## src/rtl/graycode_step_sequencer.sv

```systemverilog
// Command-driven up/down step sequencer for a binary counter with a Gray-coded view.
// One step is taken every DWELL clocks; a one-cycle done pulse closes each command.
`timescale 1ns/1ps
module graycode_step_sequencer #(
    parameter int WIDTH  = 3,
    parameter int STEP_W = 8,
    parameter int DWELL  = 1
) (
    input  logic              clk,
    input  logic              reset,
    input  logic              i_cmd_valid,
    output logic              o_cmd_ready,
    input  logic              i_cmd_dir,
    input  logic [STEP_W-1:0] i_cmd_steps,
    input  logic              i_abort,
    output logic              o_busy,
    output logic              o_done,
    output logic [WIDTH-1:0]  o_bin,
    output logic [WIDTH-1:0]  o_gray_code
);

    localparam int DW_W = (DWELL > 1) ? $clog2(DWELL) : 1;
    localparam logic [DW_W-1:0] DWELL_RELOAD = DW_W'(DWELL - 1);

    typedef enum logic [1:0] {
        S_IDLE,
        S_RUN,
        S_DONE
    } state_t;

    state_t            state_q, state_d;
    logic              dir_q, dir_d;
    logic [STEP_W-1:0] steps_q, steps_d;
    logic [DW_W-1:0]   dwell_q, dwell_d;
    logic [WIDTH-1:0]  bin_q, bin_d;

    function automatic logic [WIDTH-1:0] to_gray(input logic [WIDTH-1:0] b);
        return b ^ (b >> 1);
    endfunction

    // Natural modulo-2^WIDTH wrap in both directions.
    function automatic logic [WIDTH-1:0] step_bin(input logic [WIDTH-1:0] b, input logic up);
        return up ? (b + WIDTH'(1)) : (b - WIDTH'(1));
    endfunction

    always_ff @(posedge clk) begin
        if (reset) begin
            state_q <= S_IDLE;
            dir_q   <= 1'b0;
            steps_q <= '0;
            dwell_q <= '0;
            bin_q   <= '0;
        end else begin
            state_q <= state_d;
            dir_q   <= dir_d;
            steps_q <= steps_d;
            dwell_q <= dwell_d;
            bin_q   <= bin_d;
        end
    end

    always_comb begin
        state_d = state_q;
        dir_d   = dir_q;
        steps_d = steps_q;
        dwell_d = dwell_q;
        bin_d   = bin_q;
        case (state_q)
            S_IDLE: begin
                if (i_cmd_valid) begin
                    dir_d   = i_cmd_dir;
                    steps_d = i_cmd_steps;
                    dwell_d = DWELL_RELOAD;
                    state_d = (i_cmd_steps == '0) ? S_DONE : S_RUN;
                end
            end
            S_RUN: begin
                // Abort wins over a step falling due on the same edge.
                if (i_abort) begin
                    state_d = S_DONE;
                end else if (dwell_q == '0) begin
                    bin_d   = step_bin(bin_q, dir_q);
                    steps_d = steps_q - STEP_W'(1);
                    dwell_d = DWELL_RELOAD;
                    if (steps_q == STEP_W'(1)) begin
                        state_d = S_DONE;
                    end
                end else begin
                    dwell_d = dwell_q - DW_W'(1);
                end
            end
            S_DONE: begin
                state_d = S_IDLE;
            end
            default: begin
                state_d = S_IDLE;
            end
        endcase
    end

    assign o_cmd_ready = (state_q == S_IDLE);
    assign o_busy      = (state_q == S_RUN);
    assign o_done      = (state_q == S_DONE);
    assign o_bin       = bin_q;
    assign o_gray_code = to_gray(bin_q);

endmodule

```

## config.mk

```make
export PLATFORM = ihp-sg13g2
export DESIGN_NAME = graycode_step_sequencer
export DESIGN_NICKNAME = d
export VERILOG_FILES = /design/src/rtl/graycode_step_sequencer.sv
export SDC_FILE = /design/constraint.sdc
export NUM_CORES = 1
export LEC_CHECK = 0
export BUFFER_PORTS_ARGS = -buffer_cell sg13g2_buf_2
export CORE_AREA = 20 20 83 86
export DETAILED_ROUTE_END_ITERATION = 16
export DIE_AREA = 0 0 103 106
export PLACE_DENSITY_LB_ADDON = 0.1
export SYNTH_ARGS = -nofsm -noshare
export SYNTH_HDL_FRONTEND = slang
export SYNTH_SLANG_ARGS = --single-unit
export TNS_END_PERCENT = 1
```

## constraint.sdc

```tcl
create_clock -name clk -period 1.2 [get_ports clk]
set_clock_uncertainty 0.1 [all_clocks]
set_input_delay 0.06 -clock clk [delete_from_list [all_inputs] [get_ports clk]]
set_output_delay 0.06 -clock clk [all_outputs]
set_load 0.005 [all_outputs]
```

# After elaboration in Yosys (flattened, before gate mapping)
# Cells that the tools add are included.
[word_totals] word_cells=43 register_bits=15 rom_bits=0 ramBits=0 output_inout_bits=9 mem_count=0 inputBits=13 latch_bits=0
[classes] n_div=0 n_reduce_logical=8 multipliers=0 n_mux=15 add_sub_neg=4 order_cmp=0 shifts=0 n_eq_ne=8 n_bitwise=3
[op_table] op="8-bit 2-to-1 mux" count=3
[op_table] op="8-bit case mux with 2 select lines" count=1
[op_table] op="2-bit 2-to-1 mux" count=5
[op_table] op="3-bit AND reduction" count=3
[op_table] op="8-bit by 1-bit == test with 1-bit output (second input constant)" count=1
[op_table] op="8-bit zero test" count=1
[op_table] op="8-bit by 1-bit subtractor with 8-bit output (second input constant)" count=1
[op_table] op="2-bit inequality test (second input constant)" count=3
[op_table] op="2-bit case mux with 2 select lines" count=1
[op_table] op="4-bit AND reduction" count=1
[op_table] op="3-bit by 1-bit adder with 3-bit output (second input constant)" count=1
[op_table] op="1-bit 2-to-1 mux" count=3
[op_table] op="3-bit 2-to-1 mux" count=1
[op_table] op="3-bit by 2-bit inequality test with 1-bit output (second input constant)" count=1
[op_table] op="3-bit inequality test (second input constant)" count=1
[op_table] op="3-bit by 1-bit subtractor with 3-bit output (second input constant)" count=1
[op_table] op="3-bit by 2-bit XOR with 3-bit output" count=1
[op_table] op="2-bit by 1-bit == test with 1-bit output (second input constant)" count=1
[op_table] op="2-bit == test (second input constant)" count=1
[op_table] op="2-bit zero test" count=1
[op_table] op="1-bit inverter" count=2
[op_table] op="1-bit case mux with 2 select lines" count=1
[op_table] op="2-bit AND reduction" count=1
[op_table] op="2-bit nonzero test" count=1
[op_table] op="1-bit subtractor (second input constant)" count=1

# Logic depth before layout (Yosys ltp)
# Gate-level depths: netlist of the first run.
[logic_depth] depth_word=5 mapped_depth=5 depth_no_buf=5

# Worst setup path after synthesis of the first run
# Ideal clock, no wire load.
[synth_timing] path_type="register to register" from="reg steps_q[2]" to="reg state_q[1]" arrival_ns=0.734 setup_ns=0.134 period_less_slack_ns=0.968 path_stages_with_launch=5 path_slack_ns=0.232 required_time_ns=0.966 path_buffers=0 cell_sequence="dfrbpq_1 nor4_2 nand4_1 nor2b_1 nor4_2"
[synth_via] elab_chain_cells=3
[synth_rtl] item="from (decl)" line_no="33" source="logic [STEP_W-1:0] steps_q, steps_d;"
[synth_rtl] item="from (signal assigned)" line_no="56" source="steps_q <= steps_d;"
[synth_rtl] item="8-bit by 1-bit == test with 1-bit output" line_no="85" source="if (steps_q == STEP_W'(1)) begin"
[synth_rtl] item="3-bit by 2-bit inequality test with 1-bit output (no source line)"
[synth_rtl] item="3-bit AND reduction (no source line)"
[synth_rtl] item="to (signal assigned)" line_no="54" source="state_q <= state_d;"
[synth_rtl] item="to (decl)" line_no="31" source="state_t state_q, state_d;"
# No other way between the ends.
# A chain may end at the register's enable or synchronous reset.

# Final worst setup path of the first run
[layout_timing] from="reg state_q[1]" to="reg dir_q"
[layout_via] elab_chain_cells=2
[layout_rtl] item="2-bit zero test" line_no="68" source="case (state_q)"
[layout_rtl] item="2-bit AND reduction (no source line)"
[layout_rtl] item="to (signal assigned)" line_no="55" source="dir_q <= dir_d;"
[layout_rtl] item="to (decl)" line_no="32" source="logic dir_q, dir_d;"
# No other way between the ends.

==> flow_metrics.py, run 1 <==
metrics = {
    "global_route": {
        "overflow": 0,
        "track_usage_pct": 4.31,
        "grt_max_degree": 9,
        "grt_pass1_wl_um": 5220,
        "grt_antenna_before_repair": 0,
        "grt_pass1_vias": 886,
    },
    "routing": {
        "ant_nets": 0,
        "num_vias": 849,
        "vias_per_cell": 5.66,
        "dr.pass1.iters": 4,
        "drcViolationCount": 0,
        "wl_per_cell_um": 21.6,
        "wl_um": 3230,
        "drt_iter0_markers": 23,
    },
    "cells_and_area": {
        "drive_above_1_share_pct": 22.0,
        "fillers": 235,
        "multi_input_area_sq_um": 876,
        "final-seq-area_sq_um": 689,
        "area_delta_synth_final_pct": 23.4,
        "final_nets": 165,
        "n_antenna_cell": 0,
    },
    "worst_setup_path": {
        "cp_max_fo": 7,
        "cp_data_arrival_time_ns": 1.08,
        "required_ns": 1.17,
        "end_kind": "register",
        "r2r_slack_ns": 0.09,
        "critPathKind": "reg -> reg",
        "start_kind": "register",
    },
    "synthesis": {
        "ys.flop_type": "dfrbpq_1",
        "syn_avg_cell_area_sq_um": 14.9,
        "yosys.cell_types.count": 27,
        "syn_area_sq_um": 1620,
        "synth_warnings": 1,
        "ys_seq_elements": 14,
        "synth_seq_area_share_pct": 42.2,
        "syn_inst": 109,
    },
    "clock_tree": {
        "cts_setup_buffers": 0,
        "cts_tree": "done",
        "h-tree-depth": 1,
        "clock-sinks": 14,
        "worstSkewPairLatency_ns": 0.18,
        "clk_pin_slew_ns": 0.08,
        "cts_made_buffers": 3,
        "cts-root-buf": "buf_2",
        "clockBufferDepth": 2,
    },
    "timing": {
        "drv_fanout": 0,
        "finalHoldViolCount": 0,
        "clock.fmax_mhz": 898,
        "fin_hold_ws_ns": 0.00343,
        "setup_viol": 0,
        "rsz0062_at_grt": "false",
        "fin_crit_sh_pct": 92.8,
        "tns_ns": 0,
        "min_period_ns": 1.11,
        "relSlewSlack_pct": 89.5,
        "worstMarginPinSlew_ns": 0.263,
        "finalMaxSlewViolations": 0,
    },
    "power": {
        "power_density_nw_per_um2": 574,
        "ir_drop_uv": 3580,
        "p_leak_uw": 0.116,
    },
    "floorplan": {
        "rows": 16,
        "die_y_um": 106,
        "ios": 22,
        "die-area_sq_um": 10900,
        "fp.dieW_um": 103,
        "start_util_pct": 43.0,
        "core-area_sq_um": 3770,
        "taps": 0,
    },
    "place": {
        "dp_hpwl_um": 2600,
        "port_buffers": 21,
        "place.gp.congestion": 0.485,
    },
    "worst_hold_path": {
        "hold_path.class": "in -> reg",
    },
    "flow_run": {
        "cap_viol_max_count": 0,
    },
    "run_status": {
        "status": "finished, final reports clean",
    },
}
-- registers in the layout, indices dropped and copies added, names as in the netlist --
signal and count:
state_q 2, o_bin 3, steps_q 8, dir_q 1
-- final timing paths --
kind                      startpoint                      end  cells after the start
min reg2reg  state_q[1]$_SDFFE_PP0P_  state_q[1]$_SDFFE_PP0P_                      1
max          state_q[1]$_SDFFE_PP0P_       dir_q$_SDFFE_PP0P_                      4
min                            reset  steps_q[5]$_SDFFE_PP0P_                      4
max reg2reg  state_q[1]$_SDFFE_PP0P_       dir_q$_SDFFE_PP0P_                      4
-- critical path: stages, from the launching register on --
cell and delay, ns:
dfrbpq_2 0.24, nor2_2 0.10, nand3_1 0.10, a21oi_1 0.08, dlygate4sd3_1 0.38
-- cell usage after synthesis, types with 4 or more instances --
library cell | count | area (sq um)
dfrbpq_1 | 14 | 686
a21oi_1 | 13 | 118
o21ai_1 | 12 | 109
nor2_1 | 11 | 79.8
nand2_1 | 7 | 50.8
nor3_1 | 6 | 54.4
nor2b_1 | 5 | 45.4
inv_1 | 4 | 21.8
nand2b_1 | 4 | 36.3
-- final cells by class --
type                       instances  area share, %
multi-input combinational         85           43.7
inverter                           5           1.63
tie                               14           5.07
clock buffer                       3           1.36
sequential                        14           34.4
timing repair buffer              29           13.8
-- report_power, final --
| group | internal [uW] | total [uW] | switching (uW) |
|---|---|---|---|
| clock | 50.6 | 146 | 95.0 |
| sequential | 693 | 735 | 41.3 |
| combinational | 127 | 270 | 143 |
| total | 871 | 1150 | 280 |
-- per-stage QoR --
stage	std cells	utilization, %	power [uW]	setup slack [ns]	cell area (sq um)
floorplan	122	-	916	0.232	1720
finish	150	53.1	1150	0.0859	2000
global route	150	53.1	1200	0.0247	2000
detailed placement	144	50.7	1000	0.133	1910
CTS	150	52.7	1150	0.0130	1990
global placement	144	50.7	1000	0.133	1910
-- timing repair --
action                                 in CTS  in global routing
setup endpoints to repair                   0                  3
endpoints found under the hold margin       2                  0
hold buffers                                3                  0
resized for setup                           0                  4
-- routing by layer --
| layer | up-vias | wire length (um) | GRT usage [%] |
|---|---|---|---|
| Metal1 | 462 | - | - |
| Metal4 | 0 | 33 | 0 |
| Metal5 | - | 0 | 0 |
| Metal3 | 12 | 1460 | 6.91 |
| Metal2 | 375 | 1740 | 10.9 |
-- cells in the final DEF (no fill, tap or decap) --
cell type,instances
dlygate4sd3_1,3
nor2b_1,5
or3_1,1
nor4_1,2
dfrbpq_2,2
mux2_1,3
inv_1,4
xor2_1,3
nand4_1,1
nand2_1,7
buf_2,24
dfrbpq_1,12
nor2_2,1
a21oi_2,1
a221oi_1,1
a21oi_1,12
nand3_1,3
nor3_1,6
buf_1,5
and3_1,1
a21o_1,2
nand2b_1,4
inv_4,1
a22oi_1,3
nor4_2,3
nand2b_2,1
o21ai_1,12
xnor2_1,2
and2_1,1
nor2_1,10
tiehi,14
-- cells by family (layout without fill, tap and decap cells) --
kind of cell / Yosys count / count (layout) / share of synthesized area [%]
other cells: 1 / 14 / 0.447
xor+xnor: 5 / 5 / 4.47
simple gates: 46 / 46 / 27.2
mux: 3 / 3 / 3.35
buf+inv: 9 / 37 / 3.91
flops: 14 / 14 / 42.2
compound gates: 31 / 31 / 18.4
No activity file was read; power rests on OpenSTA's default activity.
==> run 2, diff against run 1 <==
==> constraint.sdc (replaced) <==
create_clock -name clk -period 1 [get_ports clk]
set_clock_uncertainty 0.1 [all_clocks]
set_input_delay 0.05 -clock clk [delete_from_list [all_inputs] [get_ports clk]]
set_output_delay 0.05 -clock clk [all_outputs]
set_load 0.02 [all_outputs]
==> run 2 against run 1 <==
Effect of this change:
- critical path type unchanged
- count of clock-buffer cells in the layout is the same
- sequential power increased by 19%
- first-iteration DRC count up 110%
- cell area up 4.6%
- via count grew 5.9%
==> flow_metrics.py, run 2 (synthesized netlist as in run 1, its figures left out) <==
metrics = {
    "global_route": {
        "grt_antenna_before_repair": 0,
        "grt_pass1_vias": 909,
        "overflow": 0,
        "grt_pass1_wl_um": 5380,
        "track_usage_pct": 4.39,
        "grt_max_degree": 9,
    },
    "worst_setup_path": {
        "required_ns": 0.97,
        "cp_cell_sequence": "nor4_2 > nand4_1 > buf_1 > a22oi_1 > nor3_1",
        "cp_max_fo": 3,
        "r2r_end": "state_q[0]$_SDFFE_PP0P_",
        "critPathKind": "reg -> reg",
        "reg2reg_depth": 5,
        "start_kind": "register",
        "cpPeakStageDelay_ns": 0.21,
        "cp_data_arrival_time_ns": 0.95,
        "crit_end": "state_q[0]$_SDFFE_PP0P_",
        "end_kind": "register",
        "r2r_start": "steps_q[5]$_SDFFE_PP0P_",
        "cp_slowest_cell": "dfrbpq_2",
        "r2r_slack_ns": 0.02,
        "crit_start": "steps_q[5]$_SDFFE_PP0P_",
    },
    "routing": {
        "dr.pass1.iters": 7,
        "ant_nets": 0,
        "num_vias": 899,
        "drcViolationCount": 0,
        "wl_per_cell_um": 21.4,
        "vias_per_cell": 5.65,
        "wl_um": 3410,
        "drt_iter0_markers": 48,
    },
    "clock_tree": {
        "clock-sinks": 14,
        "cts-root-buf": "buf_2",
        "worstSkewPairLatency_ns": 0.17,
        "cts_setup_buffers": 0,
        "h-tree-depth": 1,
        "cts_made_buffers": 3,
        "clk_pin_slew_ns": 0.08,
        "cts_tree": "done",
        "clockBufferDepth": 2,
    },
    "place": {
        "port_buffers": 21,
        "dp_hpwl_um": 2740,
        "dp_slack_ns": 0.00980,
        "place.gp.congestion": 0.485,
    },
    "cells_and_area": {
        "mostFrequentLayoutCell": "buf_2",
        "area_delta_synth_final_pct": 29.1,
        "mostFrequentLayoutCells": "26 x buf_2, 14 x tiehi, 12 x a21oi_1, 12 x o21ai_1, 11 x buf_1",
        "final_nets": 174,
        "largest_reg_flops": 8,
        "drive_above_1_share_pct": 25.2,
        "largest-register": "steps_q",
        "n_antenna_cell": 0,
    },
    "timing": {
        "rsz0062_at_grt": "true",
        "finalMaxSlewViolations": 0,
        "worstMarginPinSlew_ns": 0.259,
        "fin_hold_ws_ns": 0.00362,
        "fin_crit_sh_pct": 98.5,
        "relSlewSlack_pct": 89.7,
        "finalHoldViolCount": 0,
        "clock.fmax_mhz": 1020,
        "drv_fanout": 0,
        "final.setup.worst_slack_ns": 0.0154,
        "setup_viol": 0,
        "min_period_ns": 0.985,
    },
    "power": {
        "power_density_nw_per_um2": 685,
        "p_leak_uw": 0.115,
        "ir_drop_uv": 4670,
    },
    "floorplan": {
        "die-area_sq_um": 10900,
        "rows": 16,
        "start_util_pct": 43.0,
        "taps": 0,
        "fp.dieW_um": 103,
        "die_y_um": 106,
        "core-area_sq_um": 3770,
        "ios": 22,
    },
    "run_status": {
        "status": "finished, final reports clean",
    },
    "flow_run": {
        "cap_viol_max_count": 0,
    },
    "worst_hold_path": {
        "hold_path.class": "in -> reg",
    },
}
-- run 2: worst min path at each step --
stage	endpoint	slack (ns)	cells past startpoint	from
floorplan	state_q[1]$_SDFFE_PP0P_	0.009	1	reset
global placement	dir_q$_SDFFE_PP0P_	0.13	3	i_cmd_dir
global route	steps_q[6]$_SDFFE_PP0P_	0.004	3	i_cmd_steps[6]
finish	steps_q[6]$_SDFFE_PP0P_	0.004	3	i_cmd_steps[6]
CTS	state_q[1]$_SDFFE_PP0P_	-0.05	2	reset
detailed placement	state_q[1]$_SDFFE_PP0P_	0.14	2	reset
-- run 2: layer usage --
layer / GRT usage, % / wire length (um) / share of wire [%]
Metal5: 0 / 0 / 0
Metal4: 0 / 107 / 3.1
Metal3: 7.08 / 1500 / 44
Metal2: 11.1 / 1810 / 53
-- run 2: through the flow --
step                total power (uW)  setup TNS [ns]  instance area (sq um)  std cells  util [%]
floorplan                       1120               0                   1720        122         -
global placement                1250               0                   1970        152      52.3
detailed placement              1250               0                   1970        152      52.3
CTS                             1420         -0.0111                   2050        158      54.4
global route                    1500          -0.277                   2100        159      55.5
finish                          1440               0                   2100        159      55.5
-- run 2: repair_timing --
| action | 4_1_cts | 5_1_grt |
|---|---|---|
| resized for setup | 3 | 8 |
| hold endpoints to repair | 4 | 2 |
| hold buffers | 3 | 1 |
| setup endpoints to repair | 3 | 13 |
| pin swaps | 1 | 10 |
-- run 2: power breakdown --
| part | internal (uW) | switching [uW] |
|---|---|---|
| clock network | 60.6 | 111 |
| registers | 835 | 43.0 |
| logic | 174 | 213 |
| total | 1070 | 366 |
-- run 2: layout make-up --
type                    instances  area [sq um]
inverters                       5          32.7
flip-flops and latches         14           693
clock buffers                   3          27.2
multi-input cells              85           887
repair buffers                 38           354
fillers                       212          1680
tie cells                      14           102
-- run 2: critical path: cells and delay by family, from the launching register on --
family	cells	cell delay, ns
flip-flops	1	0.21
AND/OR/NAND/NOR	3	0.39
buffers and inverters	1	0.10
AO/OA/AOI/OAI	1	0.08
==> run 3, diff against run 2 <==
--- a/config.mk
+++ b/config.mk
@@ -6,9 +6,11 @@
 export NUM_CORES = 1
 export LEC_CHECK = 0
 export BUFFER_PORTS_ARGS = -buffer_cell sg13g2_buf_2
-export CORE_AREA = 20 20 83 86
+export CELL_PAD_IN_SITES_DETAIL_PLACEMENT = 1
+export CELL_PAD_IN_SITES_GLOBAL_PLACEMENT = 1
+export CORE_AREA = 20 20 87 90
 export DETAILED_ROUTE_END_ITERATION = 16
-export DIE_AREA = 0 0 103 106
+export DIE_AREA = 0 0 107 110
 export PLACE_DENSITY_LB_ADDON = 0.1
 export SYNTH_ARGS = -nofsm -noshare
 export SYNTH_HDL_FRONTEND = slang
==> run 3 against run 2 <==
Effect of this change:
- setup slack worse by 0.10 ns
- hold slack improved by 0.015 ns
- power is 3.4% higher
- the flow now finishes with violations (negative setup slack)
- critical endpoint is now steps_q[4]$_SDFFE_PP0P_
- sequential power shrank 0.6%
==> flow_metrics.py, run 3 (synthesized netlist as in run 1, its figures left out) <==
metrics = {
    "run_status": {
        "status": "finished, violations left",
        "violations": "negative setup slack",
    },
    "place": {
        "place.gp.congestion": 0.515,
        "port_buffers": 21,
        "placed_cells": 152,
        "dp_hpwl_um": 2970,
        "placed_area_sq_um": 1980,
    },
    "clock_tree": {
        "cts_tree": "done",
        "h-tree-depth": 1,
        "worstSkewPairLatency_ns": 0.18,
        "clockBufferDepth": 2,
        "clk_pin_slew_ns": 0.08,
        "cts-root-buf": "buf_2",
        "clock-sinks": 14,
        "cts_made_buffers": 3,
    },
    "power": {
        "ir_drop_uv": 5160,
        "power_frac_clock_pct": 11.7,
        "power_density_nw_per_um2": 677,
        "p_int_uw": 1100,
        "comb_power_share_pct": 29.5,
        "p_sw_uw": 388,
        "pwr-share-seq_pct": 58.8,
        "p_sw_share_pct": 26.1,
        "p_leak_uw": 0.127,
    },
    "cells_and_area": {
        "final_cell_count_no_fill": 166,
        "n_antenna_cell": 0,
        "design_area_sq_um": 2190,
        "largest-register": "steps_q",
        "largest_reg_flops": 8,
        "final_util_pct": 51.2,
        "area_delta_synth_final_pct": 35.1,
        "final_nets": 181,
        "mostFrequentLayoutCell": "buf_2",
        "drive_above_1_share_pct": 24.1,
        "mostFrequentLayoutCells": "26 x buf_2, 14 x tiehi, 13 x buf_1, 12 x o21ai_1, 12 x dfrbpq_1",
    },
    "routing": {
        "vias_per_cell": 5.44,
        "drt_iter0_markers": 45,
        "drcViolationCount": 0,
        "ant_nets": 0,
        "dr.pass1.iters": 3,
        "num_vias": 903,
        "wl_per_cell_um": 23.2,
        "wl_um": 3860,
    },
    "timing": {
        "tns_ns": -0.327,
        "drv_fanout": 0,
        "fin_crit_sh_pct": 109,
        "fin_hold_ws_ns": 0.0188,
        "min_period_ns": 1.09,
        "finalHoldViolCount": 0,
        "finalMaxSlewViolations": 0,
        "rsz0062_at_grt": "true",
        "relSlewSlack_pct": 91.2,
        "final.setup.worst_slack_ns": -0.0853,
        "clock.fmax_mhz": 921,
        "setup_viol": 8,
        "worstMarginPinSlew_ns": 0.221,
    },
    "worst_setup_path": {
        "r2r_slack_ns": -0.09,
        "r2r_start": "steps_q[3]$_SDFFE_PP0P_",
        "end_kind": "register",
        "crit_start": "steps_q[3]$_SDFFE_PP0P_",
        "reg2reg_depth": 6,
        "crit_end": "steps_q[4]$_SDFFE_PP0P_",
        "required_ns": 0.97,
        "critPathKind": "reg -> reg",
        "r2r_end": "steps_q[4]$_SDFFE_PP0P_",
        "cp_data_arrival_time_ns": 1.05,
        "start_kind": "register",
        "cp_max_fo": 4,
    },
    "floorplan": {
        "core-area_sq_um": 4290,
        "die-area_sq_um": 11800,
        "die_y_um": 110,
        "ios": 22,
        "fp.dieW_um": 107,
        "start_util_pct": 37.9,
        "rows": 17,
        "taps": 0,
    },
    "global_route": {
        "track_usage_pct": 4.61,
        "grt_pass1_wl_um": 6080,
        "grt_pass1_vias": 1031,
        "grt_antenna_before_repair": 0,
        "grt_max_degree": 9,
        "overflow": 0,
    },
    "flow_run": {
        "cap_viol_max_count": 0,
    },
    "worst_hold_path": {
        "hold_path.class": "in -> reg",
    },
}
-- run 3: worst min-delay path by stage --
stage,startpoint,endpoint,slack (ns),depth (start not counted)
after floorplan,reset,state_q[1]$_SDFFE_PP0P_,0.009,1
after global routing,i_cmd_valid,state_q[0]$_SDFFE_PP0P_,0.001,3
after global placement,i_cmd_dir,dir_q$_SDFFE_PP0P_,0.13,3
final,i_cmd_valid,state_q[0]$_SDFFE_PP0P_,0.02,3
after detailed placement,i_cmd_dir,dir_q$_SDFFE_PP0P_,0.13,3
after CTS,i_cmd_steps[6],steps_q[6]$_SDFFE_PP0P_,0.001,3
-- run 3: power groups by stage --
stage               sequential [uW]  combinational, uW  clock [uW]
floorplan                       890                233           0
global placement                885                371           0
detailed placement              887                377           0
CTS                             870                410         184
global route                    876                479         207
finish                          873                438         174
-- run 3: worst max-delay path, stage by stage (launching register included) --
cell	delay, ns
dfrbpq_2	0.22
buf_8	0.08
nor4_2	0.21
buf_1	0.13
nor2_1	0.04
o21ai_1	0.13
a21oi_2	0.08
-- run 3: layout make-up --
type	count	area (sq um)
sequential	14	689
inverter	5	32.7
tie	14	102
timing repair buffer	45	455
multi-input combinational	85	887
clock buffer	3	27.2
fill	316	2090
-- run 3: routing by layer --
| metal | routed length, um | GRT usage (%) | vias to the layer above |
|---|---|---|---|
| Metal1 | - | - | 496 |
| Metal2 | 2130 | 11.1 | 403 |
| Metal3 | 1710 | 7.68 | 4 |
| Metal4 | 15 | 0 | 0 |
| Metal5 | 0 | 0 | - |
-- run 3: what timing repair did --
action,CTS,global route
hold endpoints to repair,7,1
setup endpoints to repair,9,14
pin swaps,8,4
resized for setup,5,5
setup buffers,2,2
hold buffers,6,1
-- run 3: metrics by stage --
stage	power (uW)	worst slack, ns
finish	1480	-0.0853
global route	1560	-0.131
CTS	1460	-0.0516
detailed placement	1260	-0.0451
global placement	1260	-0.00578
floorplan	1120	0.0317
